`config.mk`:
```
export PLATFORM = asap7
export DESIGN_NAME = dest_reg_tracker
export DESIGN_NICKNAME = d
export VERILOG_FILES = /design/src/rtl/mips_pipe_pkg.sv /design/src/rtl/dest_stage.sv /design/src/rtl/dest_reg_tracker.sv
export SDC_FILE = /design/constraint.sdc
export NUM_CORES = 1
export LEC_CHECK = 0
export ABC_AREA = 1
export BUFFER_PORTS_ARGS = -buffer_cell BUFx2_ASAP7_75t_R
export CORE_ASPECT_RATIO = 0.75
export CORE_MARGIN = 1
export CORE_UTILIZATION = 35
export CORNER = TC
export CTS_BUF_LIST = BUFx8_ASAP7_75t_R BUFx16f_ASAP7_75t_R
export DETAILED_ROUTE_END_ITERATION = 12
export PLACE_DENSITY_LB_ADDON = 0.08
export SLEW_MARGIN = 20
export SYNTH_ARGS = -nofsm -noshare
export SYNTH_HDL_FRONTEND = slang
export SYNTH_SLANG_ARGS = --single-unit
```
`constraint.sdc`:
```
# times in ps, capacitances in fF
create_clock -name clk -period 560 [get_ports clk]
set_clock_uncertainty 15 [all_clocks]
set_input_delay 112 -clock clk [delete_from_list [all_inputs] [get_ports clk]]
set_output_delay 112 -clock clk [all_outputs]
set_load 1 [all_outputs]
```
`src/rtl/mips_pipe_pkg.sv`:
```
// Shared pipeline constants for the MIPS core: destination select codes,
// Tnew/Tuse values and stage indices used by hazard tracking.
package mips_pipe_pkg;

  typedef enum logic [1:0] {
    SEL_NONE = 2'd0,
    SEL_RT   = 2'd1,
    SEL_RD   = 2'd2,
    SEL_RA   = 2'd3
  } destSel_e;

  localparam int TNEW_ALU    = 1;
  localparam int TNEW_LOAD   = 2;
  localparam int TUSE_BRANCH = 0;
  localparam int TUSE_ALU    = 1;

  localparam int STAGE_E = 1;
  localparam int STAGE_M = 2;
  localparam int STAGE_W = 3;

  // Width of a stage index that also needs a "register file" code of 0.
  function automatic int fwdSelWidth(input int depth);
    return $clog2(depth + 1);
  endfunction

endpackage

```
`src/rtl/dest_stage.sv`:
```
// One tracked pipeline stage: a {addr, tnew} register with freeze, bubble
// insertion and an optional saturating Tnew decrement on advance.
module dest_stage
  import mips_pipe_pkg::*;
#(
  parameter int ADDR_W  = 5,
  parameter int TW      = 2,
  parameter bit SAT_DEC = 1'b1
) (
  input  logic              clk,
  input  logic              reset,
  input  logic              hold,
  input  logic              bubble,
  input  logic [ADDR_W-1:0] inAddr,
  input  logic [TW-1:0]     inTnew,
  output logic [ADDR_W-1:0] addr,
  output logic [TW-1:0]     tnew
);

  logic [TW-1:0] nextTnew;

  // Stage 1 takes decode's Tnew as-is; later stages count down toward 0.
  always_comb begin
    nextTnew = inTnew;
    if (SAT_DEC && inTnew != '0) begin
      nextTnew = inTnew - TW'(1);
    end
  end

  always_ff @(posedge clk or negedge reset) begin
    if (!reset) begin
      addr <= '0;
      tnew <= '0;
    end else if (hold) begin
      addr <= addr;
      tnew <= tnew;
    end else if (bubble) begin
      addr <= '0;
      tnew <= '0;
    end else begin
      addr <= inAddr;
      tnew <= nextTnew;
    end
  end

endmodule

```
`src/rtl/dest_reg_tracker.sv`:
```
// Destination-register tracker: picks the write-back address at decode, carries
// {addr, tnew} through DEPTH stages, and derives decode stall and forwarding selects.
module dest_reg_tracker
  import mips_pipe_pkg::*;
#(
  parameter int ADDR_W  = 5,
  parameter int NUM_SRC = int'(SEL_RA),
  parameter int SEL_W   = $clog2(NUM_SRC + 1),
  parameter int DEPTH   = STAGE_W,
  parameter int TW      = 2
) (
  input  logic                        clk,
  input  logic                        reset,
  input  logic [SEL_W-1:0]            sel,
  input  logic [NUM_SRC*ADDR_W-1:0]   cand,
  input  logic [TW-1:0]               tnew_in,
  input  logic [ADDR_W-1:0]           rs_addr,
  input  logic [ADDR_W-1:0]           rt_addr,
  input  logic [TW-1:0]               rs_tuse,
  input  logic [TW-1:0]               rt_tuse,
  input  logic                        flush,
  input  logic                        hold,
  output logic [ADDR_W-1:0]           dest_addr,
  output logic [DEPTH*ADDR_W-1:0]     stage_addr,
  output logic [ADDR_W-1:0]           w_addr,
  output logic                        stall,
  output logic [$clog2(DEPTH+1)-1:0]  fwd_rs_sel,
  output logic [$clog2(DEPTH+1)-1:0]  fwd_rt_sel
);

  localparam int FW = fwdSelWidth(DEPTH);

  logic [ADDR_W-1:0] candArr   [1:NUM_SRC];
  logic [ADDR_W-1:0] stageAddr [1:DEPTH];
  logic [TW-1:0]     stageTnew [1:DEPTH];
  logic              bubble;

  logic              rsHit, rtHit;
  logic [TW-1:0]     rsTnew, rtTnew;
  logic [FW-1:0]     rsStage, rtStage;

  genvar gi;

  generate
    for (gi = 1; gi <= NUM_SRC; gi++) begin : gCand
      assign candArr[gi] = cand[gi*ADDR_W-1 -: ADDR_W];
    end
  endgenerate

  always_comb begin
    dest_addr = '0;
    for (int i = 1; i <= NUM_SRC; i++) begin
      if (sel == SEL_W'(i)) begin
        dest_addr = candArr[i];
      end
    end
  end

  assign bubble = stall | flush;

  generate
    for (gi = 1; gi <= DEPTH; gi++) begin : gStage
      if (gi == 1) begin : gFirst
        dest_stage #(.ADDR_W(ADDR_W), .TW(TW), .SAT_DEC(1'b0)) uStage (
          .clk    (clk),
          .reset  (reset),
          .hold   (hold),
          .bubble (bubble),
          .inAddr (dest_addr),
          .inTnew (tnew_in),
          .addr   (stageAddr[gi]),
          .tnew   (stageTnew[gi])
        );
      end else begin : gLater
        dest_stage #(.ADDR_W(ADDR_W), .TW(TW), .SAT_DEC(1'b1)) uStage (
          .clk    (clk),
          .reset  (reset),
          .hold   (hold),
          .bubble (1'b0),
          .inAddr (stageAddr[gi-1]),
          .inTnew (stageTnew[gi-1]),
          .addr   (stageAddr[gi]),
          .tnew   (stageTnew[gi])
        );
      end
      assign stage_addr[gi*ADDR_W-1 -: ADDR_W] = stageAddr[gi];
    end
  endgenerate

  assign w_addr = stageAddr[DEPTH];

  // Scan from the oldest stage toward stage 1 so the nearest producer wins.
  always_comb begin
    rsHit   = 1'b0;
    rsTnew  = '0;
    rsStage = '0;
    rtHit   = 1'b0;
    rtTnew  = '0;
    rtStage = '0;
    for (int k = DEPTH; k >= 1; k--) begin
      if (rs_addr != '0 && stageAddr[k] == rs_addr) begin
        rsHit   = 1'b1;
        rsTnew  = stageTnew[k];
        rsStage = FW'(k);
      end
      if (rt_addr != '0 && stageAddr[k] == rt_addr) begin
        rtHit   = 1'b1;
        rtTnew  = stageTnew[k];
        rtStage = FW'(k);
      end
    end
  end

  assign stall = (rsHit && (rsTnew > rs_tuse)) || (rtHit && (rtTnew > rt_tuse));

  assign fwd_rs_sel = (rsHit && rsTnew == '0) ? rsStage : '0;
  assign fwd_rt_sel = (rtHit && rtTnew == '0) ? rtStage : '0;

endmodule
```
==> flow_summary.ini, run 1 <==
[outcome]
status = completed

[global_routing]
grt-busiest-layer = M2
grt_util_m3_pct = 9.60
grt_usage_pct = 5.96
gr-usage-m4_pct = 2.85
grtUsagem2_pct = 15.1
grt_overflow_total = 0
grt_pass1_wl_um = 954
grt_max_degree = 33
grt_pass1_vias = 1913

[power_and_ir_drop]
clkPwrFrac_pct = 24.2
switching_power_uw = 52.6
p_total_uw = 136
combinationalPowerShare_pct = 45.8
ir_drop_mv = 1.19
p_seq_share_pct = 30.0
intPower_uw = 83.3
power_density_nw_per_um2 = 3740
sw_frac_of_total_pct = 38.7
leakage_uw = 0.0265

[yosys]
ys_ff_latch = 21
seq_area_frac_synth_pct = 27.0
synth.area.top_cells = DFFASRHQNx1 (27%), XOR2x2 (11%), NAND2x1 (7.4%), NOR2x1 (7.1%), OAI21x1 (6.7%)
syn_area_um2 = 29.5
synth.avg_cell_area_um2 = 0.131
synth_cell_type_count = 27
synth_cells = 224
synth_top_area_share_pct = 27.0
yosys_warnings = 1
post-synth-top-area-cell = DFFASRHQNx1

[floorplanning]
core_um2 = 82.4
pin_count = 67
die_x_um = 12.6
rows = 29
initial_utilization_pct = 35.7
die_h_um = 9.94
die_area_um2 = 125

[setup_path]
cp_common_cell = NAND2x1
reg2reg_setup_slack_ps = 219
path_buf_inv = 2
startpoint_type = flop
crit_path_end_kind = output pin
required_ps = 433
cp_cell_sequence = XOR2x2 -> NAND2x2 -> NOR2x2 -> NAND2x2 -> INVx2 -> NAND2x1 -> OAI21x1 -> NAND2x1 -> OAI21x1 -> NAND2x1 -> BUFx2
crit_family = simple AND/OR/NAND/NOR gates
path_class = reg -> out
slowest_stage = DFFASRHQNx1
max_stage_delay_ps = 80
worstPathMaxFanout = 4
arrival_ps = 349

[timing]
layout_setup_ws_ps = 83.6
tns_ps = 0
rsz0062_at_grt = no
whs_ps = 64.0
hold_viol_final = 0
slew_headroom_pct = 54.2
timing.fmax_mhz = 2100
setup_viol = 0
layout_min_cycle_time_ps = 476
drv_slew = 0
period_share_pct = 85.1
worst_pin_slew_ps = 147

[clock_network]
clk_path_buf_depth = 2
root_buffer = BUFx8
htreeDepth = 1
cts_hold_buf = 0
clk_latency_ps = 45
cts.repair.resized = 0
cts_setup_buffers = 0
clkTransAtPathRegs_ps = 16
cts_made_buffers = 3
clock_sinks = 21
cts_tree = built

[placement]
io_buffers = 66
pre_cts_ws_ps = 82.9
place.gp.congestion = 0.547
dp.cells = 354
hpwl_um = 513

[layout]
antenna_cells = 0
fin_nets = 338
fin_cells = 358
final_common_cell = BUFx2
synthToLayoutAreaGrowth_pct = 23.5
drive_gt1_share_pct = 41.3
layout_common_cells = BUFx2 (66), NAND2x1 (25), INVx1 (24), NOR2x1 (24)

[route]
dr_wl_m3_um = 232
antenna_left = 0
dr_wl_m4_um = 66
vias = 2096
drtIter0Drc = 28
firstDrtPassIters = 2
wirelength_um = 598
wl_per_cell_um = 1.67
viasPerCell = 5.85
wl_m2_um = 274
route.detailed.drc = 0

[job]
maxCapViolCount = 0

[min_path]
hp-class = in -> async
## power groups by stage
stage	clock network, µW	registers, µW	logic, µW
4_1_cts	33.3	40.9	63.0
3_3_place_gp	0	41.5	62.9
6_report	32.8	40.8	62.3
3_5_place_dp	0	41.6	62.9
2_1_floorplan	0	40.2	48.5
5_1_grt	34.6	41.2	65.7
## layout make-up
type,instances,area (µm²)
tie,21,0.919
inverter,27,1.28
sequential,21,7.96
clock inverter,1,0.0437
timing repair buffer,66,4.81
clock buffer,3,0.525
multi-input combinational,161,19.1
tap,58,1.69
fill,464,46.1
## metrics by stage
step | util [%] | area (µm²)
after global placement | 43.4 | 35.8
final | 44.1 | 36.4
after CTS | 44.1 | 36.4
after floorplan | - | 30.3
after global routing | 44.1 | 36.4
after detailed placement | 43.4 | 35.8
## worst reg2reg max path: cells and delay by family, from the launching register on
kind             cells  stage delay, ps
AND/OR/NAND/NOR      5              96
AO/OA/AOI/OAI        4              90
flip-flops           1              80
XOR/XNOR             1              43
## cells by family after synthesis
family                 share of synthesized area, %
AO/OA/AOI/OAI                                  17.0
XOR/XNOR                                       16.4
buffers and inverters                          7.82
flip-flops                                     27.0
other                                         0.149
AND/OR/NAND/NOR                                31.6
## cells in the mapped netlist, drive strengths merged
cell,instances
NAND2,35
NOR2,29
INV,27
DFFASRHQN,21
XOR2,20
OAI21,17
AO21,14
BUF,14
XNOR2,10
AND3,9
AOI21,7
NAND3,6
AO221,5
AND2,2
AND4,2
AO22,2
NOR3,2
OR2,1
TIEHI,1
## per-layer routing
metal	vias to the layer above	part of all wire (%)
M4	29	11
M6	0	0
M1	834	-
M5	0	4.0
M7	-	0
M2	1119	46
M3	114	39
## path summary, 6_finish.rpt
kind,end,from,cells past startpoint
max in group asynchronous,gStage[1].gFirst.uStage.tnew[0],reset,1
hold / removal,gStage[3].gLater.uStage.addr[0],reset,1
min in group clk,gStage[3].gLater.uStage.tnew[0],gStage[3].gLater.uStage.tnew[0],2
setup reg to reg,gStage[1].gFirst.uStage.tnew[0],gStage[1].gFirst.uStage.addr[4],10
setup / recovery,stall,gStage[1].gFirst.uStage.addr[1],11
hold reg to reg,gStage[3].gLater.uStage.tnew[0],gStage[3].gLater.uStage.tnew[0],2
## flip-flops by register name, summed over array words and instances, names as in the netlist
signal,count
gStage.gFirst.uStage.tnew,2
gStage.gLater.uStage.tnew,4
gStage.gLater.uStage.addr,10
gStage.gFirst.uStage.addr,5
Note: power is estimated with default switching activity, not from simulation.
==> run 2, diff against run 1 <==
ABC_AREA = not set   (was 1)
CORE_UTILIZATION = 58   (was 35)
==> run 2 against run 1 <==
  * Synthesized cell count rose by 4.0%
  * Cell count shrank 1.4%
  * Sequential power increased by 10%
  * Largest power group unchanged
  * Register-to-register slack lost 48 ps
  * First-iteration DRC count increased by 110%
  * Critical path type is now in -> out
  * Largest cell class unchanged
==> flow_summary.ini, run 2 <==
[global_routing]
grt_usage_pct = 9.20
grt_pass1_wl_um = 1040
grt_max_degree = 34
grt_overflow_total = 0
grt_pass1_vias = 2327

[power_and_ir_drop]
power_density_nw_per_um2 = 3800
combinationalPowerShare_pct = 44.7
leakage_uw = 0.0271
sw_frac_of_total_pct = 34.4
intPower_uw = 92.8
ir_drop_mv = 1.52
clkPwrFrac_pct = 23.6
p_seq_share_pct = 31.8
switching_power_uw = 48.7

[setup_path]
reg2reg_setup_slack_ps = 171
crit_family = simple AND/OR/NAND/NOR gates
path_depth = 8
path_buf_inv = 2
arrival_ps = 405
slowest_stage = OR5x1
max_stage_delay_ps = 69
worstPathMaxFanout = 10
r2r-end = gStage[1].gFirst.uStage.tnew[0]
path_class = in -> out
required_ps = 433
cp_cell_sequence = BUFx2 -> OR5x1 -> NAND3x1 -> NOR2x1 -> OA31x2 -> OAI21x1 -> NAND3x1 -> BUFx2
crit-reg2reg-launch = gStage[2].gLater.uStage.addr[0]
worst-r2r-cell-count = 7
startpoint_type = input pin
crit_path_end_kind = output pin

[route]
antenna_left = 0
drtIter0Drc = 59
wl_per_cell_um = 1.82
viasPerCell = 6.77
wirelength_um = 643
dr_wl_m4_um = 78
wl_m2_um = 245
firstDrtPassIters = 3
route.detailed.drc = 0
vias = 2390
dr_wl_m3_um = 286

[layout]
regArea_um2 = 7.96
layout_common_cells = BUFx2 (66), INVx1 (34), XOR2x2 (24), DFFASRHQNx1 (21), TIEHIx1 (21)
final_core_util_pct = 71.2
fin_nets = 345
largest_reg_flops = 10
fill_cells = 308
reg_top3 = gStage.gLater.uStage.addr x10, gStage.gFirst.uStage.addr x5, gStage.gLater.uStage.tnew x4
synthToLayoutAreaGrowth_pct = 18.6
antenna_cells = 0
drive_gt1_share_pct = 49.2
max_flop_register = gStage.gLater.uStage.addr
finalInstanceArea_um2 = 37.2
multi_input_area_um2 = 20.0
final_common_cell = BUFx2

[min_path]
hold-path-cell-count = 1
worstHoldStart = gStage[3].gLater.uStage.tnew[1]
hp-class = reg -> reg
min_to = gStage[3].gLater.uStage.tnew[1]

[clock_network]
cts_setup_buffers = 0
htreeDepth = 1
root_buffer = BUFx8
clock_sinks = 21
clk_latency_ps = 45
cts_hold_buf = 0
clkTransAtPathRegs_ps = 16
cts.repair.resized = 0
clk_path_buf_depth = 2
cts_tree = built
cts_made_buffers = 3

[timing]
tns_ps = 0
layout_min_cycle_time_ps = 532
slew_headroom_pct = 58.3
setup_viol = 0
timing.fmax_mhz = 1880
rsz0062_at_grt = no
period_share_pct = 95.1
hold_viol_final = 0
worst_pin_slew_ps = 134
drv_slew = 0
layout_setup_ws_ps = 27.6

[yosys]
yosys_warnings = 1
seq_area_frac_synth_pct = 25.3
synth.avg_cell_area_um2 = 0.135
ys_ff_latch = 21
synth_cells = 233
synth-async-reset-ratio_pct = 100
synth_cell_type_count = 31
syn_area_um2 = 31.4
synth.area.top_cells = DFFASRHQNx1 (25%), XOR2x2 (12%), XNOR2x2 (8.2%), NAND2x1 (4.7%), INVx1 (4.6%)
post-synth-top-area-cell = DFFASRHQNx1
synth_top_area_share_pct = 25.3
synth_common_cells = INVx1 (33), XOR2x2 (24), DFFASRHQNx1 (21), NAND2x1 (17), XNOR2x2 (16)
synth_ff_type = DFFASRHQNx1
synth_most_common_cell = INVx1

[floorplanning]
die_x_um = 10.5
pin_count = 67
rows = 23
die_area_um2 = 87.9
initial_utilization_pct = 60.0
die_h_um = 8.37
core_um2 = 52.3

[placement]
place.gp.congestion = 0.540
io_buffers = 66
hpwl_um = 534
place_area_um2 = 36.7
pre_cts_ws_ps = 31.5

[job]
maxCapViolCount = 0

[outcome]
status = completed
[run 2: changes by cell type after synthesis, moves of 6 or more]
cell,before,now
AND2x2,2,11
NAND2x1,25,17
INVx1,23,33
OR3x1,0,10
XNOR2x2,9,16
OA21x2,0,10
NOR2x1,24,4
AOI221x1,0,7
NAND2x2,10,0
AO32x2,0,7
OAI21x1,17,4
OA31x2,0,6
[run 2: power by group through the flow]
stage	Sequential (µW)	Clock, µW	Combinational, µW
4_1_cts	44.9	33.2	63.3
6_report	45.0	33.3	63.2
2_1_floorplan	42.1	0	52.9
3_5_place_dp	45.6	0	63.1
3_3_place_gp	45.5	0	62.7
5_1_grt	45.4	34.6	65.8
[run 2: worst max path at each step]
stage	from	end	slack, ps
2_1_floorplan	rs_addr[1]	stall	96
3_3_place_gp	rs_addr[1]	stall	41
3_5_place_dp	rs_addr[1]	stall	32
4_1_cts	rs_addr[1]	stall	31
5_1_grt	rs_addr[1]	stall	15
6_report	rs_addr[1]	stall	28
[run 2: per-stage QoR]
stage               hold WS, ps  cells  power (µW)
finish                     42.8    353         141
global route               45.4    353         146
CTS                        42.8    353         141
detailed placement         43.1    349         109
global placement           42.0    349         108
floorplan                  39.8    253        94.9
[run 2: cell families (layout without fill, tap and decap cells)]
logic type             after synthesis  after routing  synth area share, %
other                                1             21                0.139
AO/OA/AOI/OAI                       55             55                 23.7
flip-flops                          21             21                 25.3
buffers and inverters               51            105                 10.8
AND/OR/NAND/NOR                     65             65                 19.6
XOR/XNOR                            40             40                 20.4
[run 2: final cells by class]
type | count | area share (%)
multi-input cells | 160 | 53.8
flip-flops and latches | 21 | 21.4
repair buffers | 68 | 13.4
inverters | 33 | 3.88
well taps | 46 | 3.60
tie cells | 21 | 2.47
clock buffers | 3 | 1.41
clock inverters | 1 | 0.117
[run 2: worst reg2reg max path: stages (launching register included)]
cell and delay, ps:
DFFASRHQNx1 87, XNOR2x2 48, OR5x1 52, OA211x2 37, OA31x2 44, OAI21x1 30, BUFx3 29, AO32x2 30
[run 2: per-layer routing]
layer	global-route usage [%]	part of all wire (%)
M2	20.8	38
M3	17.8	44
M4	3.59	12
M5	2.80	4.8
M6	0	0
M7	0	0
==> run 3, diff against run 2 <==
ABC_AREA = 1   (was not set)
==> run 3 against run 2 <==
  * Total power decreased by 5.0%
  * Critical endpoint unchanged
  * Highest routed layer unchanged
  * Maximum frequency increased by 12%
  * Utilization increased by 3.1 points
  * Critical path type is now reg -> out
==> flow_summary.ini, run 3 (synthesized netlist as in run 1, its figures left out) <==
[outcome]
status = completed

[timing]
timing.fmax_mhz = 2110
period_share_pct = 84.6
drv_slew = 0
worst_pin_slew_ps = 137
slew_headroom_pct = 57.3
hold_viol_final = 0
setup_viol = 0
tns_ps = 0
layout_min_cycle_time_ps = 474
layout_setup_ws_ps = 86.3
rsz0062_at_grt = no

[setup_path]
startpoint_type = flop
arrival_ps = 347
startpoint = gStage[1].gFirst.uStage.addr[2]
worstPathMaxFanout = 5
worst-r2r-cell-count = 10
max_stage_delay_ps = 80
cp_common_cell = NAND2x2
path_depth = 11
slowest_stage = DFFASRHQNx1
path_buf_inv = 2
cp_cell_sequence = XOR2x2 -> NAND2x2 -> NOR2x2 -> NAND2x2 -> INVx3 -> NAND2x2 -> OAI21x1 -> NAND2x1 -> AOI21x1 -> NAND2x1 -> BUFx2
path_class = reg -> out
endpoint = stall
crit_path_end_kind = output pin
reg2reg_setup_slack_ps = 217
crit-reg2reg-launch = gStage[1].gFirst.uStage.addr[2]
r2r-end = gStage[1].gFirst.uStage.addr[3]
crit_family = simple AND/OR/NAND/NOR gates
required_ps = 433

[route]
drtIter0Drc = 36
dr_wl_m4_um = 72
firstDrtPassIters = 3
wl_m2_um = 200
wirelength_um = 509
antenna_left = 0
viasPerCell = 5.93
dr_wl_m3_um = 210
wl_per_cell_um = 1.48
route.detailed.drc = 0
vias = 2041

[floorplanning]
initial_utilization_pct = 60.8
pin_count = 67
die_h_um = 8.17
die_area_um2 = 83.6
die_x_um = 10.2
core_um2 = 48.4
rows = 22

[power_and_ir_drop]
ir_drop_mv = 2.00
power_density_nw_per_um2 = 3740
leakage_uw = 0.0265

[clock_network]
cts_tree = built
clk_latency_ps = 45
htreeDepth = 1
cts.repair.resized = 0
cts_setup_buffers = 0
cts_made_buffers = 3
clk_path_buf_depth = 2
clock_sinks = 21
cts_hold_buf = 0
clkTransAtPathRegs_ps = 15
root_buffer = BUFx8

[layout]
layout_common_cells = BUFx2 (66), NAND2x1 (25), INVx1 (24), NOR2x1 (24)
reg_top3 = gStage.gLater.uStage.addr x10, gStage.gFirst.uStage.addr x5, gStage.gLater.uStage.tnew x4
largest_reg_flops = 10
multi_input_area_um2 = 19.1
fin_nets = 338
antenna_cells = 0
fill_cells = 260
max_flop_register = gStage.gLater.uStage.addr
drive_gt1_share_pct = 41.3
synthToLayoutAreaGrowth_pct = 22.1
regArea_um2 = 7.96
fin_cells = 344
final_common_cell = BUFx2

[min_path]
hp-class = in -> async

[placement]
hpwl_um = 455
pre_cts_ws_ps = 87.0
io_buffers = 66
dp.cells = 340
place.gp.congestion = 0.548

[global_routing]
grt_usage_pct = 7.86
grt_pass1_wl_um = 839
grt_max_degree = 33
grt_pass1_vias = 1999
grt_overflow_total = 0

[job]
maxCapViolCount = 0
## run 3: changes by cell type in the layout (fill, tap and decap cells not counted), sizes merged, moves of 6 or more
cell,previous run,this run
OA31,6,0
INV,34,28
NOR2,4,29
OAI21,4,17
AND2,11,2
AO32,7,0
NAND2,17,35
XNOR2,16,10
OA21,10,0
AOI221,7,0
OR3,10,0
## run 3: worst min-delay path by stage
stage | start | to | slack, ps | cells past startpoint
4_1_cts | reset | gStage[3].gLater.uStage.addr[4] | 64 | 1
5_1_grt | reset | gStage[3].gLater.uStage.addr[4] | 64 | 1
6_report | reset | gStage[3].gLater.uStage.addr[4] | 62 | 1
2_1_floorplan | gStage[3].gLater.uStage.tnew[0] | gStage[3].gLater.uStage.tnew[0] | 61 | 2
3_5_place_dp | gStage[3].gLater.uStage.tnew[1] | gStage[3].gLater.uStage.tnew[1] | 65 | 2
3_3_place_gp | gStage[3].gLater.uStage.tnew[0] | gStage[3].gLater.uStage.tnew[0] | 65 | 2
## run 3: cell type report
class | count | share of cell area [%]
Timing Repair Buffer | 66 | 13.4
Tap cell | 44 | 3.57
Clock inverter | 1 | 0.122
Sequential cell | 21 | 22.1
Multi-Input combinational cell | 161 | 53.2
Tie cell | 21 | 2.55
Inverter | 27 | 3.57
Clock buffer | 3 | 1.46
## run 3: metal layers
layer	global-route usage [%]	vias up	share of wire (%)
M3	13.5	129	41
M5	3.07	0	5.3
M6	0	0	0
M7	0	-	0
M2	18.1	1046	39
M4	4.36	32	14
M1	-	834	-
## run 3: power by group
group	switching (µW)	internal, µW	total [µW]
sequential	6.52	34.5	41.0
clock	13.2	18.6	31.7
combinational	31.4	30.2	61.6
total	51.1	83.3	134
## run 3: worst register-to-register path: cells and delay by family, from the launching register on
kind,cells,stage delay (ps)
flops,1,80
compound gates,4,92
simple gates,5,95
xor+xnor,1,43
## run 3: per-stage QoR
stage / hold slack, ps / util (%) / cell area, µm² / power [µW]
floorplan: 61.3 / - / 30.3 / 88.6
global placement: 64.8 / 73.1 / 35.4 / 103
detailed placement: 65.3 / 73.1 / 35.4 / 104
CTS: 63.6 / 74.3 / 36.0 / 135
global route: 64.1 / 74.3 / 36.0 / 139
finish: 61.8 / 74.3 / 36.0 / 134
